==> config.mk <==
export PLATFORM = ihp-sg13g2
export DESIGN_NAME = uart_csr_fifo
export DESIGN_NICKNAME = d
export VERILOG_FILES = /design/src/rtl/uart_csr_fifo.sv
export SDC_FILE = /design/constraint.sdc
export NUM_CORES = 1
export LEC_CHECK = 0
export BUFFER_PORTS_ARGS = -buffer_cell sg13g2_buf_2
export CORE_MARGIN = 20
export CORE_UTILIZATION = 30
export DETAILED_ROUTE_END_ITERATION = 8
export PLACE_DENSITY_LB_ADDON = 0.3
export SLEW_MARGIN = 20
export SYNTH_ARGS = -nofsm -noshare
export SYNTH_HDL_FRONTEND = slang
export SYNTH_SLANG_ARGS = --single-unit
==> constraint.sdc <==
create_clock -name clk -period 1.9 [get_ports clk]
set_input_delay 0.19 -clock clk [delete_from_list [all_inputs] [get_ports clk]]
set_output_delay 0.19 -clock clk [all_outputs]
set_load 0.02 [all_outputs]
==> src/rtl/uart_csr_fifo.sv <==
// uart_csr_fifo: APB slave register file for the UART with TX/RX FIFOs,
// byte-strobe merging, PSLVERR responses, sticky W1C interrupts and an IRQ.
// Ports:
//   clk, reset_n                       clock, asynchronous active-low reset
//   psel_i/penable_i/pwrite_i/paddr_i  APB control and byte address
//   pwdata_i/pstrb_i                   APB write data and byte-lane strobes
//   prdata_o/pready_o/pslverr_o        APB response (valid in access phase)
//   tx_valid_o/tx_data_o/tx_ready_i    TX FIFO head towards the UART TX engine
//   rx_valid_i/rx_data_i               received character pulse from UART RX
//   parity_error_i                     parity flag qualified by rx_valid_i
//   data_bit_num_o .. parity_type_o    CFG register fields
//   irq_o                              registered interrupt request
module uart_csr_fifo #(
  parameter int unsigned DATA_W   = 8,
  parameter int unsigned TX_DEPTH = 16,
  parameter int unsigned RX_DEPTH = 16,
  parameter int unsigned ADDR_W   = 12
) (
  input  logic              clk,
  input  logic              reset_n,
  input  logic              psel_i,
  input  logic              penable_i,
  input  logic              pwrite_i,
  input  logic [ADDR_W-1:0] paddr_i,
  input  logic [31:0]       pwdata_i,
  input  logic [3:0]        pstrb_i,
  output logic [31:0]       prdata_o,
  output logic              pready_o,
  output logic              pslverr_o,
  output logic              tx_valid_o,
  output logic [DATA_W-1:0] tx_data_o,
  input  logic              tx_ready_i,
  input  logic              rx_valid_i,
  input  logic [DATA_W-1:0] rx_data_i,
  input  logic              parity_error_i,
  output logic [1:0]        data_bit_num_o,
  output logic              stop_bit_num_o,
  output logic              parity_en_o,
  output logic              parity_type_o,
  output logic              irq_o
);

  localparam int unsigned TX_PW = $clog2(TX_DEPTH);
  localparam int unsigned TX_CW = TX_PW + 1;
  localparam int unsigned RX_PW = $clog2(RX_DEPTH);
  localparam int unsigned RX_CW = RX_PW + 1;
  localparam int unsigned INT_W = 5;
  localparam int unsigned CFG_W = 5;

  localparam logic [ADDR_W-1:0] A_TX_DATA = ADDR_W'(32'h00);
  localparam logic [ADDR_W-1:0] A_RX_DATA = ADDR_W'(32'h04);
  localparam logic [ADDR_W-1:0] A_CFG     = ADDR_W'(32'h08);
  localparam logic [ADDR_W-1:0] A_CTRL    = ADDR_W'(32'h0C);
  localparam logic [ADDR_W-1:0] A_STT     = ADDR_W'(32'h10);
  localparam logic [ADDR_W-1:0] A_INT_EN  = ADDR_W'(32'h14);
  localparam logic [ADDR_W-1:0] A_INT_STT = ADDR_W'(32'h18);

  // Register state
  logic [CFG_W-1:0] cfg_q, cfg_d;
  logic             tx_en_q, tx_en_d;
  logic             rx_en_q, rx_en_d;
  logic [INT_W-1:0] int_en_q, int_en_d;
  logic [INT_W-1:0] int_stt_q, int_stt_d;
  logic             irq_q, irq_d;

  // FIFO state
  logic [DATA_W-1:0] tx_mem [TX_DEPTH];
  logic [DATA_W-1:0] rx_mem [RX_DEPTH];
  logic [TX_PW-1:0]  tx_wr_q, tx_wr_d, tx_rd_q, tx_rd_d;
  logic [TX_CW-1:0]  tx_cnt_q, tx_cnt_d;
  logic [RX_PW-1:0]  rx_wr_q, rx_wr_d, rx_rd_q, rx_rd_d;
  logic [RX_CW-1:0]  rx_cnt_q, rx_cnt_d;

  // Decode / event signals
  logic        access;
  logic        tx_empty, tx_full, rx_empty, rx_full;
  logic        tx_push, tx_pop, tx_ovf, tx_flush;
  logic        rx_in, rx_push, rx_pop, rx_ovr, rx_par, rx_flush;
  logic        cfg_we, ctrl_we, int_en_we, w1c_we;
  logic [31:0] stt_word;
  logic [INT_W-1:0] int_set;
  logic        unused_bits;

  assign access   = psel_i & penable_i;
  assign pready_o = 1'b1;

  assign tx_empty = (tx_cnt_q == '0);
  assign tx_full  = (tx_cnt_q == TX_CW'(TX_DEPTH));
  assign rx_empty = (rx_cnt_q == '0);
  assign rx_full  = (rx_cnt_q == RX_CW'(RX_DEPTH));

  assign tx_valid_o = tx_en_q & ~tx_empty;
  assign tx_data_o  = tx_empty ? '0 : tx_mem[tx_rd_q];
  assign tx_pop     = tx_valid_o & tx_ready_i;

  assign rx_in   = rx_valid_i & rx_en_q;
  assign rx_push = rx_in & ~rx_full;
  assign rx_par  = rx_in & parity_error_i;
  // A flushed overrun is discarded silently
  assign rx_ovr  = rx_in & rx_full & ~rx_flush;

  assign tx_flush = ctrl_we & pwdata_i[2];
  assign rx_flush = ctrl_we & pwdata_i[3];

  assign stt_word = {8'h00, 8'(rx_cnt_q), 8'(tx_cnt_q),
                     4'h0, rx_full, rx_empty, tx_full, tx_empty};

  assign unused_bits = ^{pwdata_i[31:DATA_W], pstrb_i[3:1]};

  // APB decode: read mux, error response and per-register write enables
  always_comb begin
    prdata_o  = '0;
    pslverr_o = 1'b0;
    tx_push   = 1'b0;
    tx_ovf    = 1'b0;
    rx_pop    = 1'b0;
    cfg_we    = 1'b0;
    ctrl_we   = 1'b0;
    int_en_we = 1'b0;
    w1c_we    = 1'b0;
    if (access) begin
      case (paddr_i)
        A_TX_DATA: begin
          if (!pwrite_i) begin
            pslverr_o = 1'b1;
          end else if (pstrb_i[0]) begin
            // Fullness is judged before any same-cycle pop
            if (tx_full) begin
              pslverr_o = 1'b1;
              tx_ovf    = 1'b1;
            end else begin
              tx_push = 1'b1;
            end
          end
        end
        A_RX_DATA: begin
          if (pwrite_i || rx_empty) begin
            pslverr_o = 1'b1;
          end else begin
            prdata_o = 32'(rx_mem[rx_rd_q]);
            rx_pop   = 1'b1;
          end
        end
        A_CFG: begin
          if (pwrite_i) cfg_we = pstrb_i[0];
          else          prdata_o = 32'(cfg_q);
        end
        A_CTRL: begin
          if (pwrite_i) ctrl_we = pstrb_i[0];
          else          prdata_o = 32'({rx_en_q, tx_en_q});
        end
        A_STT: begin
          if (pwrite_i) pslverr_o = 1'b1;
          else          prdata_o  = stt_word;
        end
        A_INT_EN: begin
          if (pwrite_i) int_en_we = pstrb_i[0];
          else          prdata_o  = 32'(int_en_q);
        end
        A_INT_STT: begin
          if (pwrite_i) w1c_we   = pstrb_i[0];
          else          prdata_o = 32'(int_stt_q);
        end
        default: pslverr_o = 1'b1;
      endcase
    end
  end

  // Control/status register next state; hardware set beats W1C
  always_comb begin
    cfg_d    = cfg_we    ? pwdata_i[CFG_W-1:0] : cfg_q;
    int_en_d = int_en_we ? pwdata_i[INT_W-1:0] : int_en_q;
    tx_en_d  = ctrl_we   ? pwdata_i[0] : tx_en_q;
    rx_en_d  = ctrl_we   ? pwdata_i[1] : rx_en_q;
    int_set  = {tx_ovf, rx_par, rx_ovr, ~rx_empty, tx_empty};
    int_stt_d = (int_stt_q & ~(w1c_we ? pwdata_i[INT_W-1:0] : '0)) | int_set;
    irq_d    = |(int_stt_q & int_en_q);
  end

  // TX FIFO pointers and occupancy; flush wins over push/pop
  always_comb begin
    tx_wr_d  = tx_wr_q;
    tx_rd_d  = tx_rd_q;
    tx_cnt_d = tx_cnt_q;
    if (tx_flush) begin
      tx_wr_d  = '0;
      tx_rd_d  = '0;
      tx_cnt_d = '0;
    end else begin
      if (tx_push) tx_wr_d = tx_wr_q + TX_PW'(1);
      if (tx_pop)  tx_rd_d = tx_rd_q + TX_PW'(1);
      case ({tx_push, tx_pop})
        2'b10:   tx_cnt_d = tx_cnt_q + TX_CW'(1);
        2'b01:   tx_cnt_d = tx_cnt_q - TX_CW'(1);
        default: tx_cnt_d = tx_cnt_q;
      endcase
    end
  end

  // RX FIFO pointers and occupancy; flush wins over push/pop
  always_comb begin
    rx_wr_d  = rx_wr_q;
    rx_rd_d  = rx_rd_q;
    rx_cnt_d = rx_cnt_q;
    if (rx_flush) begin
      rx_wr_d  = '0;
      rx_rd_d  = '0;
      rx_cnt_d = '0;
    end else begin
      if (rx_push) rx_wr_d = rx_wr_q + RX_PW'(1);
      if (rx_pop)  rx_rd_d = rx_rd_q + RX_PW'(1);
      case ({rx_push, rx_pop})
        2'b10:   rx_cnt_d = rx_cnt_q + RX_CW'(1);
        2'b01:   rx_cnt_d = rx_cnt_q - RX_CW'(1);
        default: rx_cnt_d = rx_cnt_q;
      endcase
    end
  end

  // State registers
  always_ff @(posedge clk or negedge reset_n) begin
    if (!reset_n) begin
      cfg_q     <= '0;
      tx_en_q   <= 1'b0;
      rx_en_q   <= 1'b0;
      int_en_q  <= '0;
      int_stt_q <= '0;
      irq_q     <= 1'b0;
      tx_wr_q   <= '0;
      tx_rd_q   <= '0;
      tx_cnt_q  <= '0;
      rx_wr_q   <= '0;
      rx_rd_q   <= '0;
      rx_cnt_q  <= '0;
    end else begin
      cfg_q     <= cfg_d;
      tx_en_q   <= tx_en_d;
      rx_en_q   <= rx_en_d;
      int_en_q  <= int_en_d;
      int_stt_q <= int_stt_d;
      irq_q     <= irq_d;
      tx_wr_q   <= tx_wr_d;
      tx_rd_q   <= tx_rd_d;
      tx_cnt_q  <= tx_cnt_d;
      rx_wr_q   <= rx_wr_d;
      rx_rd_q   <= rx_rd_d;
      rx_cnt_q  <= rx_cnt_d;
    end
  end

  // FIFO storage needs no reset: occupancy is tracked by the pointers
  always_ff @(posedge clk) begin
    if (tx_push && !tx_flush) tx_mem[tx_wr_q] <= pwdata_i[DATA_W-1:0];
    if (rx_push && !rx_flush) rx_mem[rx_wr_q] <= rx_data_i;
  end

  assign data_bit_num_o = cfg_q[1:0];
  assign stop_bit_num_o = cfg_q[2];
  assign parity_en_o    = cfg_q[3];
  assign parity_type_o  = cfg_q[4];
  assign irq_o          = irq_q;

endmodule

Word level (Yosys, flattened, before mapping)
Memory sizes are Yosys's and may differ from the RTL's.
Index checks and enable logic that the tools add are counted.
W data, S select, Z words.
- flip-flop bits (word level): 44
- logic and storage cells: 121
- memory bits (writable): 256
- memories: 2
- bits of input ports: 64
- memories (memory ; words ; bits a word ; rd ports ; clocked after memory_dff ; write ports ; line ; RTL):
    rx_mem ; 16 ; 8 ; 1 ; 0 ; 1 ; 68 ; logic [DATA_W-1:0] rx_mem [RX_DEPTH];
    tx_mem ; 16 ; 8 ; 1 ; 0 ; 1 ; 67 ; logic [DATA_W-1:0] tx_mem [TX_DEPTH];
- $add $sub $neg: 8
- bitwise operators: 18
- multiplexer cells: 53
- reduce and logical (&&, ||, !) cells: 16
- eq/ne operators: 12
- operators by type and width (kind ; count):
    $pmux W21 S6 ; 1
    $eq A12 B5 Y1 const B ; 3
    $mux W32 ; 1
    $mux W4 ; 8
    $mux W1 ; 30
    $mux W5 ; 6
    $eq A12 B4 Y1 const B ; 2
    $mux W21 ; 1
    $pmux W5 S2 ; 2
    $add A4 B1 Y4 const B ; 4
    $mux W8 ; 2
    $eq A12 B3 Y1 const B ; 1
    $logic_not A12 Y1 ; 1
    $add A5 B1 Y5 const B ; 2
    $and A1 B1 Y1 ; 10
    $and A5 B5 Y5 ; 2
    $eq A5 B5 Y1 const B ; 2
    $logic_not A5 Y1 ; 2
    $sub A5 B1 Y5 const B ; 2
    $reduce_bool A2 Y1 ; 4
    $reduce_bool A3 Y1 ; 2
    $not A5 Y5 ; 1
    $or A5 B5 Y5 ; 1
    $reduce_or A5 Y1 ; 1
    9 further kinds ; 16

Logic depth before layout (Yosys ltp)
Gate-level depths: netlist of run 1.
- word-level depth: 9
- gate-level depth with buffers: 9
- depth with buffers taken out: 5

Worst setup path before layout of run 1
OpenSTA, ideal clock, no wires.
- path kind: reg-to-output
- start point: register rx_rd_q[2]
- end point: output port prdata_o[6]
- data arrival time: 1303 ps
- path buffers: 2
- slack: 407 ps
- stages on the path, launching flop included: 6
- cells stage by stage: dfrbpq_1 > buf_1 > buf_1 > mux4_1 > mux4_1 > and2_1
- longest elaborated chain between the ends: 4
- RTL lines (what ; line ; RTL):
    start: declaration ; 71 ; logic [RX_PW-1:0] rx_wr_q, rx_wr_d, rx_rd_q, rx_rd_d;
    start signal: assignment ; 246 ; rx_rd_q <= rx_rd_d;
    $mem_v2 Z16 W8 ; n/a ;
    $mux W8 ; 137 ; if (pwrite_i || rx_empty) begin
    $pmux W21 S6 ; 122 ; case (paddr_i)
    $mux W32 ; 121 ; if (access) begin
    end: declaration ; 27 ; output logic [31:0] prdata_o,
No other way between the ends.

Worst setup path in the final report of run 1
- start point: register tx_rd_q[0]
- end point: output port tx_data_o[4]
- longest elaborated chain between the ends: 2
- RTL lines (what ; line ; RTL):
    start: declaration ; 69 ; logic [TX_PW-1:0] tx_wr_q, tx_wr_d, tx_rd_q, tx_rd_d;
    start signal: assignment ; 243 ; tx_rd_q <= tx_rd_d;
    $mem_v2 Z16 W8 ; n/a ;
    $mux W8 ; 93 ; assign tx_data_o = tx_empty ? '0 : tx_mem[tx_rd_q];
    end: declaration ; 31 ; output logic [DATA_W-1:0] tx_data_o,
No other way between the ends.

==> flow_metrics.py, run 1 <==
metrics = {
    "clocking": {
        "cts_tree": "built",
        "clk_latency_ns": 0.27,
        "clk_pin_slew_ns": 0.03,
        "numCtsBuffers": 47,
        "clockRootBuffer": "buf_16",
        "clockBufferDepth": 3,
        "cts_hold_buf": 0,
        "htreeDepth": 3,
        "cts_sinks": 300,
    },
    "critical_path": {
        "cp.depth": 7,
        "r2r-end": "rx_mem[11][7]$_DFFE_PP_",
        "arrival_ns": 1.56,
        "critPathCaptureType": "primary output",
        "reg2reg_depth": 7,
        "startpoint_type": "register",
        "path_class": "reg -> out",
        "path_common_cell": "buf_2",
        "max_stage_delay_ns": 0.26,
        "critPathBufInv": 3,
        "cp_top_family": "buffers and inverters",
        "crit_required_ns": 1.71,
        "crit_path_top_delay_cell": "dfrbpq_1",
        "worstPathMaxFanout": 5,
        "crit_start": "tx_rd_q[0]$_DFFE_PN0P_",
        "r2r_start": "rx_cnt_q[1]$_DFFE_PN0P_",
        "crit_end": "tx_data_o[4]",
        "crit_chain": "buf_2 > buf_1 > mux4_1 > nor2b_1 > a21oi_1 > a221oi_1 > buf_2",
        "regToRegSetupSlack_ns": 0.35,
    },
    "drt": {
        "ant_nets": 0,
        "wl_per_cell_um": 33.81,
        "drc": 0,
        "first_iter_violations": 345,
        "via_count": 9176,
        "vias_per_cell": 6.029,
        "wl_metal4_um": 602,
        "dr_wl_metal3_mm": 22.71,
        "wl_metal2_mm": 28.14,
        "wirelength_mm": 51.45,
        "dr.pass1.iters": 4,
    },
    "yosys": {
        "synth_top_area_frac": 0.5456,
        "seq_area_frac_synth": 0.5456,
        "netlist_area_um2": 26940,
        "synth_cell_types": 33,
        "ys.warnings.count": 1,
        "netlist_instances": 1126,
        "yosys-top-cells-area": "dfrbpq_1, mux2_1, mux4_1, buf_1, nor2_1",
        "ys_ff_latch": 300,
        "yosysTopAreaCell": "dfrbpq_1",
        "syn_area_per_cell_um2": 23.92,
    },
    "global_route": {
        "grt_pass1_vias": 10030,
        "antenna_found_initial": 0,
        "grt_use_total": 0.05821,
        "grt_max_degree": 9,
        "grt_pass1_wl_mm": 77.08,
        "gr-total-overflow": 0,
    },
    "worst_hold_path": {
        "hold_class": "in -> async",
    },
    "sta": {
        "report.final.slew_viol_count": 0,
        "fmax_mhz": 570.7,
        "fin_crit_sh": 0.9223,
        "rsz0062_at_grt": "no",
        "clock_skew_ns": 0.009374,
        "fin_setup_tns_ns": 0,
        "worst_pin_slew_ns": 0.3629,
        "setup_viol": 0,
        "hold_viol": 0,
        "fanout_violations": 0,
        "relSlewSlack": 0.8552,
        "period_needed_ns": 1.752,
    },
    "power": {
        "powerDensity_nw_per_um2": 452.1,
        "ir_drop_uv": 6845,
        "leakage_uw": 3.710,
        "p_total_uw": 14450,
    },
    "layout": {
        "final_common_cell": "dfrbpq_1",
        "layout_common_cells": "dfrbpq_1, mux2_1, tiehi, buf_2, buf_1",
        "diodes": 0,
        "syn_to_final_growth_pct": 18.65,
        "nets": 1585,
        "drive_above_1_share": 0.1229,
    },
    "placement": {
        "dp_hpwl_mm": 37.44,
        "place_congestion": 0.4826,
        "port_buffers": 70,
    },
    "floorplan": {
        "coreArea_um2": 88170,
        "dieArea_um2": 115400,
        "taps": 0,
        "ios": 113,
        "start_util": 0.3055,
        "die_h_um": 339.6,
        "die_x_um": 339.6,
        "core.rowCount": 78,
    },
    "outcome": {
        "status": "finished, final reports clean",
    },
    "job": {
        "drv_cap": 0,
    },
}
## layer usage
| metal | share of wire | global-route usage |
|---|---|---|
| Metal2 | 0.55 | 0.1434 |
| Metal3 | 0.44 | 0.09418 |
| Metal4 | 0.012 | 0 |
| Metal5 | 0 | 0 |
## metrics by stage
| stage | instance area (µm²) | utilization | std cells | setup WS [ns] | hold WS [ns] |
|---|---|---|---|---|---|
| 6_report | 31960 | 0.3625 | 1522 | 0.1477 | 0.1172 |
| 5_1_grt | 31960 | 0.3625 | 1522 | 0.001322 | 0.06076 |
| 4_1_cts | 31900 | 0.3618 | 1522 | 0.01770 | 0.05587 |
| 3_5_place_dp | 29650 | 0.3363 | 1470 | 0.008776 | 0.3041 |
| 3_3_place_gp | 29650 | 0.3363 | 1470 | 0.02476 | 0.3078 |
| 2_1_floorplan | 28890 | - | 1395 | 0.4073 | 0.2870 |
## cell families (layout without fill, tap and decap cells)
| family | count (synthesis) | after routing | share of synthesized area |
|---|---|---|---|
| xor gates and xnor gates | 17 | 17 | 0.009161 |
| other | 2 | 271 | 0.0005389 |
| and+or+nand+nor | 229 | 229 | 0.08184 |
| DFF | 300 | 300 | 0.5456 |
| muxes | 358 | 358 | 0.2923 |
| buffers and inverters | 162 | 289 | 0.04756 |
| AOI/OAI and AO/OA | 58 | 58 | 0.02302 |
## worst min-delay path by stage
stage               cells after the start                 endpoint  slack (ns)
floorplan                               0     cfg_q[0]$_DFFE_PN0P_        0.29
global placement                        2     cfg_q[3]$_DFFE_PN0P_        0.31
detailed placement                      2     cfg_q[3]$_DFFE_PN0P_        0.30
CTS                                     2  tx_mem[15][5]$_DFFE_PP_        0.06
global route                            2  tx_mem[15][5]$_DFFE_PP_        0.06
finish                                  1          irq_o$_DFF_PN0_        0.12
## report_power, final
part	switching (µW)	total (µW)	internal, µW
Clock	1920	5680	3760
Sequential	1.87	8550	8550
Combinational	170	216	46.1
Total	2100	14400	12300
## flip-flops by register name (all words and copies together), names as in the netlist
register / cells
rx_rd_q: 4
tx_en_q: 1
int_stt_q: 5
tx_rd_q: 4
tx_mem: 128
cfg_q: 5
irq_o: 1
tx_wr_q: 4
rx_en_q: 1
rx_wr_q: 4
rx_cnt_q: 5
tx_cnt_q: 5
rx_mem: 128
int_en_q: 5
## synth_stat cells
library cell / number
tiehi: 1
nand3_1: 21
nand2_1: 26
inv_1: 16
nand3b_1: 3
or4_1: 8
nor2_1: 48
xor2_1: 6
nand4_1: 17
tielo: 1
a221oi_1: 7
and2_1: 20
and3_1: 3
nor2b_1: 24
a21oi_1: 15
a21o_1: 9
nand2b_1: 18
buf_2: 30
mux2_1: 289
nor3_1: 14
buf_1: 105
nor4_1: 5
xnor2_1: 11
or3_1: 2
nor2_2: 2
or2_1: 2
and4_1: 8
buf_4: 11
mux4_1: 69
nor4_2: 8
o21ai_1: 14
a22oi_1: 13
dfrbpq_1: 300
## area by class of cell
| type | count | area [µm²] |
|---|---|---|
| Fill cell | 5344 | 56210 |
| Sequential cell | 300 | 14700 |
| Multi-Input combinational cell | 662 | 10960 |
| Clock buffer | 49 | 2223 |
| Timing Repair Buffer | 223 | 2018 |
| Tie cell | 271 | 1967 |
| Inverter | 16 | 87.09 |
| Clock inverter | 1 | 10.89 |
## worst register-to-register path, delay by kind of cell (launching register included)
kind	cells	stage delay, ns
buf+inv	3	0.50
flops	1	0.29
simple gates	2	0.25
mux	1	0.21
compound gates	1	0.18
## timing repair
item	CTS	global route
endpoints found under the setup margin	2	12
setup buffers	2	0
gates resized for setup	1	10
No activity file was read; power rests on OpenSTA's default activity.
==> run 2, diff against run 1 <==
--- a/config.mk
+++ b/config.mk
@@ -6,7 +6,7 @@
 export NUM_CORES = 1
 export LEC_CHECK = 0
 export BUFFER_PORTS_ARGS = -buffer_cell sg13g2_buf_2
-export CORE_MARGIN = 20
+export CORE_MARGIN = 30
 export CORE_UTILIZATION = 30
 export DETAILED_ROUTE_END_ITERATION = 8
 export PLACE_DENSITY_LB_ADDON = 0.3
==> run 2 against run 1 <==
Compared with the run above: sequential power is essentially flat; combinational power grew 2%; worst setup slack lost 0.086 ns; largest cell class unchanged; clock power is essentially flat; largest power group unchanged; cell area is essentially flat; sequential share of layout area is essentially flat; fmax shrank 4.7%.
==> flow_metrics.py, run 2 (synthesis results as in run 1) <==
metrics = {
    "placement": {
        "place_congestion": 0.5189,
        "post-place-ws_ns": 0.02911,
        "port_buffers": 70,
        "dp_hpwl_mm": 40.14,
    },
    "critical_path": {
        "crit_required_ns": 1.71,
        "max_stage_delay_ns": 0.25,
        "path_common_cell": "buf_2",
        "r2r-end": "rx_mem[10][7]$_DFFE_PP_",
        "cp.depth": 9,
        "path_class": "in -> out",
        "critPathCaptureType": "primary output",
        "cp_top_family": "simple AND/OR/NAND/NOR gates",
        "crit_chain": "buf_2 > nor4_1 > and3_1 > buf_2 > nand4_1 > buf_1 > a21o_1 > o21ai_1 > buf_2",
        "r2r_start": "rx_cnt_q[3]$_DFFE_PN0P_",
        "arrival_ns": 1.65,
        "worstPathMaxFanout": 6,
        "reg2reg_depth": 7,
        "startpoint_type": "input port",
        "regToRegSetupSlack_ns": 0.26,
        "critPathBufInv": 4,
        "crit_end": "prdata_o[1]",
        "crit_start": "paddr_i[9]",
        "crit_path_top_delay_cell": "nand4_1",
    },
    "layout": {
        "layout_common_cells": "dfrbpq_1, mux2_1, tiehi, buf_1, buf_2",
        "nets": 1589,
        "n_fill_cell": 5482,
        "drive_above_1_share": 0.1219,
        "diodes": 0,
        "final_common_cell": "dfrbpq_1",
        "syn_to_final_growth_pct": 18.66,
        "biggestRegsByFlops": "rx_mem (128), tx_mem (128)",
        "post-route-util": 0.3579,
    },
    "clocking": {
        "cts_sinks": 300,
        "clk_latency_ns": 0.27,
        "clk_pin_slew_ns": 0.02,
        "clockRootBuffer": "buf_16",
        "htreeDepth": 3,
        "clockBufferDepth": 3,
        "numCtsBuffers": 47,
        "cts_tree": "built",
    },
    "floorplan": {
        "taps": 0,
        "core.rowCount": 79,
        "dieArea_um2": 129300,
        "ios": 113,
        "die_x_um": 359.6,
        "die_h_um": 359.6,
        "coreArea_um2": 89300,
        "start_util": 0.3016,
    },
    "sta": {
        "fanout_violations": 0,
        "worst_pin_slew_ns": 0.5237,
        "fin_crit_sh": 0.9674,
        "clock_skew_ns": 0.008488,
        "fmax_mhz": 544.0,
        "fin_setup_tns_ns": 0,
        "rsz0062_at_grt": "yes",
        "report.final.slew_viol_count": 0,
        "relSlewSlack": 0.7911,
        "hold_viol": 0,
        "setup_viol": 0,
        "period_needed_ns": 1.838,
        "finalWorstSetupSlack_ns": 0.06193,
    },
    "drt": {
        "wl_per_cell_um": 35.79,
        "via_count": 9169,
        "wirelength_mm": 54.62,
        "wl_metal4_um": 404,
        "dr.max_layer_used": "Metal5",
        "first_iter_violations": 331,
        "ant_nets": 0,
        "vias_per_cell": 6.009,
        "dr.pass1.iters": 4,
        "wl_metal2_mm": 26.12,
        "drc": 0,
        "dr_wl_metal3_mm": 28.08,
    },
    "global_route": {
        "grt_use_total": 0.05541,
        "gr-total-overflow": 0,
        "grt_pass1_vias": 10240,
        "antenna_found_initial": 0,
        "grt_pass1_wl_mm": 80.37,
        "grt_max_degree": 9,
    },
    "power": {
        "leakage_uw": 3.770,
        "powerDensity_nw_per_um2": 452.1,
        "ir_drop_uv": 10240,
    },
    "job": {
        "drv_cap": 0,
    },
    "worst_hold_path": {
        "worstHoldStart": "pwdata_i[5]",
        "hold_class": "in -> reg",
        "holdPathStages": 2,
    },
    "outcome": {
        "status": "finished, final reports clean",
    },
}
-- run 2: changes by cell type in the layout (fill, tap and decap cells not counted), sizes merged --
| cell | previous run | this run |
|---|---|---|
| buf | 272 | 276 |
-- run 2: how the worst min path moves through the flow --
stage | end
finish | tx_mem[15][5]$_DFFE_PP_
global route | tx_mem[15][5]$_DFFE_PP_
CTS | tx_mem[15][5]$_DFFE_PP_
detailed placement | rx_mem[2][1]$_DFFE_PP_
global placement | tx_mem[0][7]$_DFFE_PP_
floorplan | cfg_q[0]$_DFFE_PN0P_
-- run 2: power breakdown --
group / internal [µW] / switching, µW
clock network: 3760 / 1920
registers: 8550 / 2.28
logic: 46.8 / 174
total: 12400 / 2100
-- run 2: layout make-up --
| type | instances | area [µm²] | area share |
|---|---|---|---|
| sequential | 300 | 14700 | 0.4600 |
| multi-input combinational | 662 | 10970 | 0.3433 |
| clock buffer | 49 | 2223 | 0.06954 |
| timing repair buffer | 227 | 2001 | 0.06261 |
| tie | 271 | 1967 | 0.06153 |
| inverter | 16 | 87.09 | 0.002725 |
| clock inverter | 1 | 10.89 | 0.0003406 |
-- run 2: layer usage --
| layer | vias to the layer above | global-route usage |
|---|---|---|
| Metal5 | - | 0 |
| Metal4 | 2 | 0 |
| Metal3 | 53 | 0.1033 |
| Metal2 | 4234 | 0.1193 |
| Metal1 | 4880 | - |
-- run 2: per-stage QoR --
stage	instances	hold slack [ns]	area (µm²)	total power [µW]
4_1_cts	1526	0.05683	31930	14510
3_5_place_dp	1476	0.3095	29680	8830
6_report	1526	0.1169	31960	14450
5_1_grt	1526	0.05760	31960	14770
3_3_place_gp	1476	0.3080	29680	8829
2_1_floorplan	1395	0.2870	28890	8755
-- run 2: repair_timing --
| action | CTS | global route |
|---|---|---|
| setup buffers | 0 | 0 |
| endpoints found under the hold margin | 0 | 0 |
| resized for setup | 3 | 9 |
| setup endpoints to repair | 10 | 17 |
| hold buffers | 0 | 0 |
| pin swaps | 2 | 1 |
==> run 3, diff against run 2 <==
--- a/config.mk
+++ b/config.mk
@@ -6,7 +6,7 @@
 export NUM_CORES = 1
 export LEC_CHECK = 0
 export BUFFER_PORTS_ARGS = -buffer_cell sg13g2_buf_2
-export CORE_MARGIN = 30
+export CORE_MARGIN = 18
 export CORE_UTILIZATION = 30
 export DETAILED_ROUTE_END_ITERATION = 8
 export PLACE_DENSITY_LB_ADDON = 0.3
==> run 3 against run 2 <==
Compared with the run above: clock power barely moved; critical path depth grew 2; sequential share of layout area shrank 0.14 points; combinational power about the same; fmax rose by 2.5%.
==> flow_metrics.py, run 3 (synthesis results as in run 1) <==
metrics = {
    "drt": {
        "vias_per_cell": 6.020,
        "drc": 0,
        "first_iter_violations": 423,
        "ant_nets": 0,
        "wl_per_cell_um": 34.08,
        "dr.pass1.iters": 4,
        "via_count": 9295,
        "wirelength_mm": 52.62,
    },
    "sta": {
        "hold_viol": 0,
        "period_needed_ns": 1.793,
        "rsz0062_at_grt": "no",
        "fin_setup_tns_ns": 0,
        "setup_viol": 0,
        "fanout_violations": 0,
        "fmax_mhz": 557.8,
        "clock_skew_ns": 0.008219,
        "report.final.slew_viol_count": 0,
        "relSlewSlack": 0.7120,
        "fin_crit_sh": 0.9435,
        "worst_pin_slew_ns": 0.7222,
    },
    "critical_path": {
        "worstPathMaxFanout": 8,
        "r2r-end": "tx_mem[4][1]$_DFFE_PP_",
        "crit_required_ns": 1.71,
        "reg2reg_depth": 6,
        "critPathCaptureType": "primary output",
        "arrival_ns": 1.60,
        "path_class": "in -> out",
        "crit_start": "paddr_i[11]",
        "regToRegSetupSlack_ns": 0.26,
        "crit_end": "prdata_o[4]",
        "r2r_start": "tx_cnt_q[1]$_DFFE_PN0P_",
        "startpoint_type": "input port",
    },
    "layout": {
        "n_fill_cell": 5488,
        "multi_input_area_um2": 10970,
        "biggestRegsByFlops": "rx_mem (128), tx_mem (128)",
        "syn_to_final_growth_pct": 18.98,
        "diodes": 0,
        "final_common_cell": "dfrbpq_1",
        "drive_above_1_share": 0.1192,
        "nets": 1607,
        "layout_common_cells": "dfrbpq_1, mux2_1, tiehi, buf_1, buf_2",
        "regArea_um2": 14700,
        "stdcell_count": 1544,
    },
    "global_route": {
        "grt_pass1_wl_mm": 78.71,
        "antenna_found_initial": 0,
        "grt_use_total": 0.06110,
        "grt_pass1_vias": 10120,
        "gr-total-overflow": 0,
        "grt_max_degree": 9,
    },
    "placement": {
        "place_congestion": 0.4462,
        "dp_hpwl_mm": 38.97,
        "port_buffers": 70,
        "dp.cells": 1491,
    },
    "clocking": {
        "clk_latency_ns": 0.27,
        "htreeDepth": 3,
        "numCtsBuffers": 47,
        "cts_tree": "built",
        "clockBufferDepth": 3,
        "cts_sinks": 300,
        "cts_hold_buf": 0,
        "clockRootBuffer": "buf_16",
        "clk_pin_slew_ns": 0.03,
    },
    "power": {
        "ir_drop_uv": 6385,
        "leakage_uw": 3.765,
        "powerDensity_nw_per_um2": 450.6,
    },
    "floorplan": {
        "die_x_um": 335.6,
        "coreArea_um2": 89300,
        "die_h_um": 335.6,
        "dieArea_um2": 112700,
        "start_util": 0.3016,
        "core.rowCount": 79,
        "taps": 0,
        "ios": 113,
    },
    "job": {
        "drv_cap": 0,
    },
    "outcome": {
        "status": "finished, final reports clean",
    },
    "worst_hold_path": {
        "hold_class": "in -> async",
    },
}
[run 3: report_power, final]
part	switching [µW]	internal, µW
logic	171	48.2
clock network	1910	3760
registers	1.92	8550
total	2090	12400
[run 3: metrics by stage]
step                      utilization  setup slack [ns]  cell area [µm²]  hold slack (ns)  total power [µW]
after CTS                      0.3584           0.02070            32000          0.07963             14500
after detailed placement       0.3331           -0.2426            29740           0.3079              8829
final                          0.3589            0.1074            32050           0.1088             14440
after global routing           0.3589           0.01215            32050          0.07985             14770
after floorplan                     -            0.4073            28890           0.2870              8755
after global placement         0.3331           -0.2302            29740           0.3078              8827
[run 3: worst min path at each step]
stage | to | slack [ns] | cells after the start
finish | rx_cnt_q[0]$_DFFE_PN0P_ | 0.11 | 1
global route | rx_cnt_q[0]$_DFFE_PN0P_ | 0.08 | 1
CTS | rx_cnt_q[0]$_DFFE_PN0P_ | 0.08 | 1
detailed placement | rx_mem[15][1]$_DFFE_PP_ | 0.31 | 1
global placement | tx_mem[10][4]$_DFFE_PP_ | 0.31 | 1
floorplan | cfg_q[0]$_DFFE_PN0P_ | 0.29 | 0
[run 3: critical path: stages]
cell and delay (ns):
buf_2 0.06, nor4_1 0.20, and3_1 0.18, buf_1 0.10, buf_2 0.16, buf_1 0.13, nand3_1 0.09, buf_2 0.11
a21o_1 0.14, o21ai_1 0.09, buf_2 0.16
[run 3: area by class of cell]
type	instances	share of cell area
tie cells	271	0.06137
flip-flops and latches	300	0.4586
repair buffers	245	0.06533
inverters	16	0.002717
clock buffers	49	0.06935
clock inverters	1	0.0003397
multi-input cells	662	0.3423
[run 3: timing repair]
| action | in CTS | in global routing |
|---|---|---|
| pin swaps | 1 | 1 |
| setup endpoints to repair | 16 | 13 |
| endpoints found under the hold margin | 0 | 0 |
| setup buffers | 1 | 2 |
| resized for setup | 6 | 7 |
[run 3: metal layers]
layer	global-route usage	wire [µm]	part of all wire	vias up
Metal3	0.09657	22620	0.43	93
Metal4	0.0007900	1051	0.020	0
Metal2	0.1525	28950	0.55	4296
Metal1	-	-	-	4906
Metal5	0	0	0	-
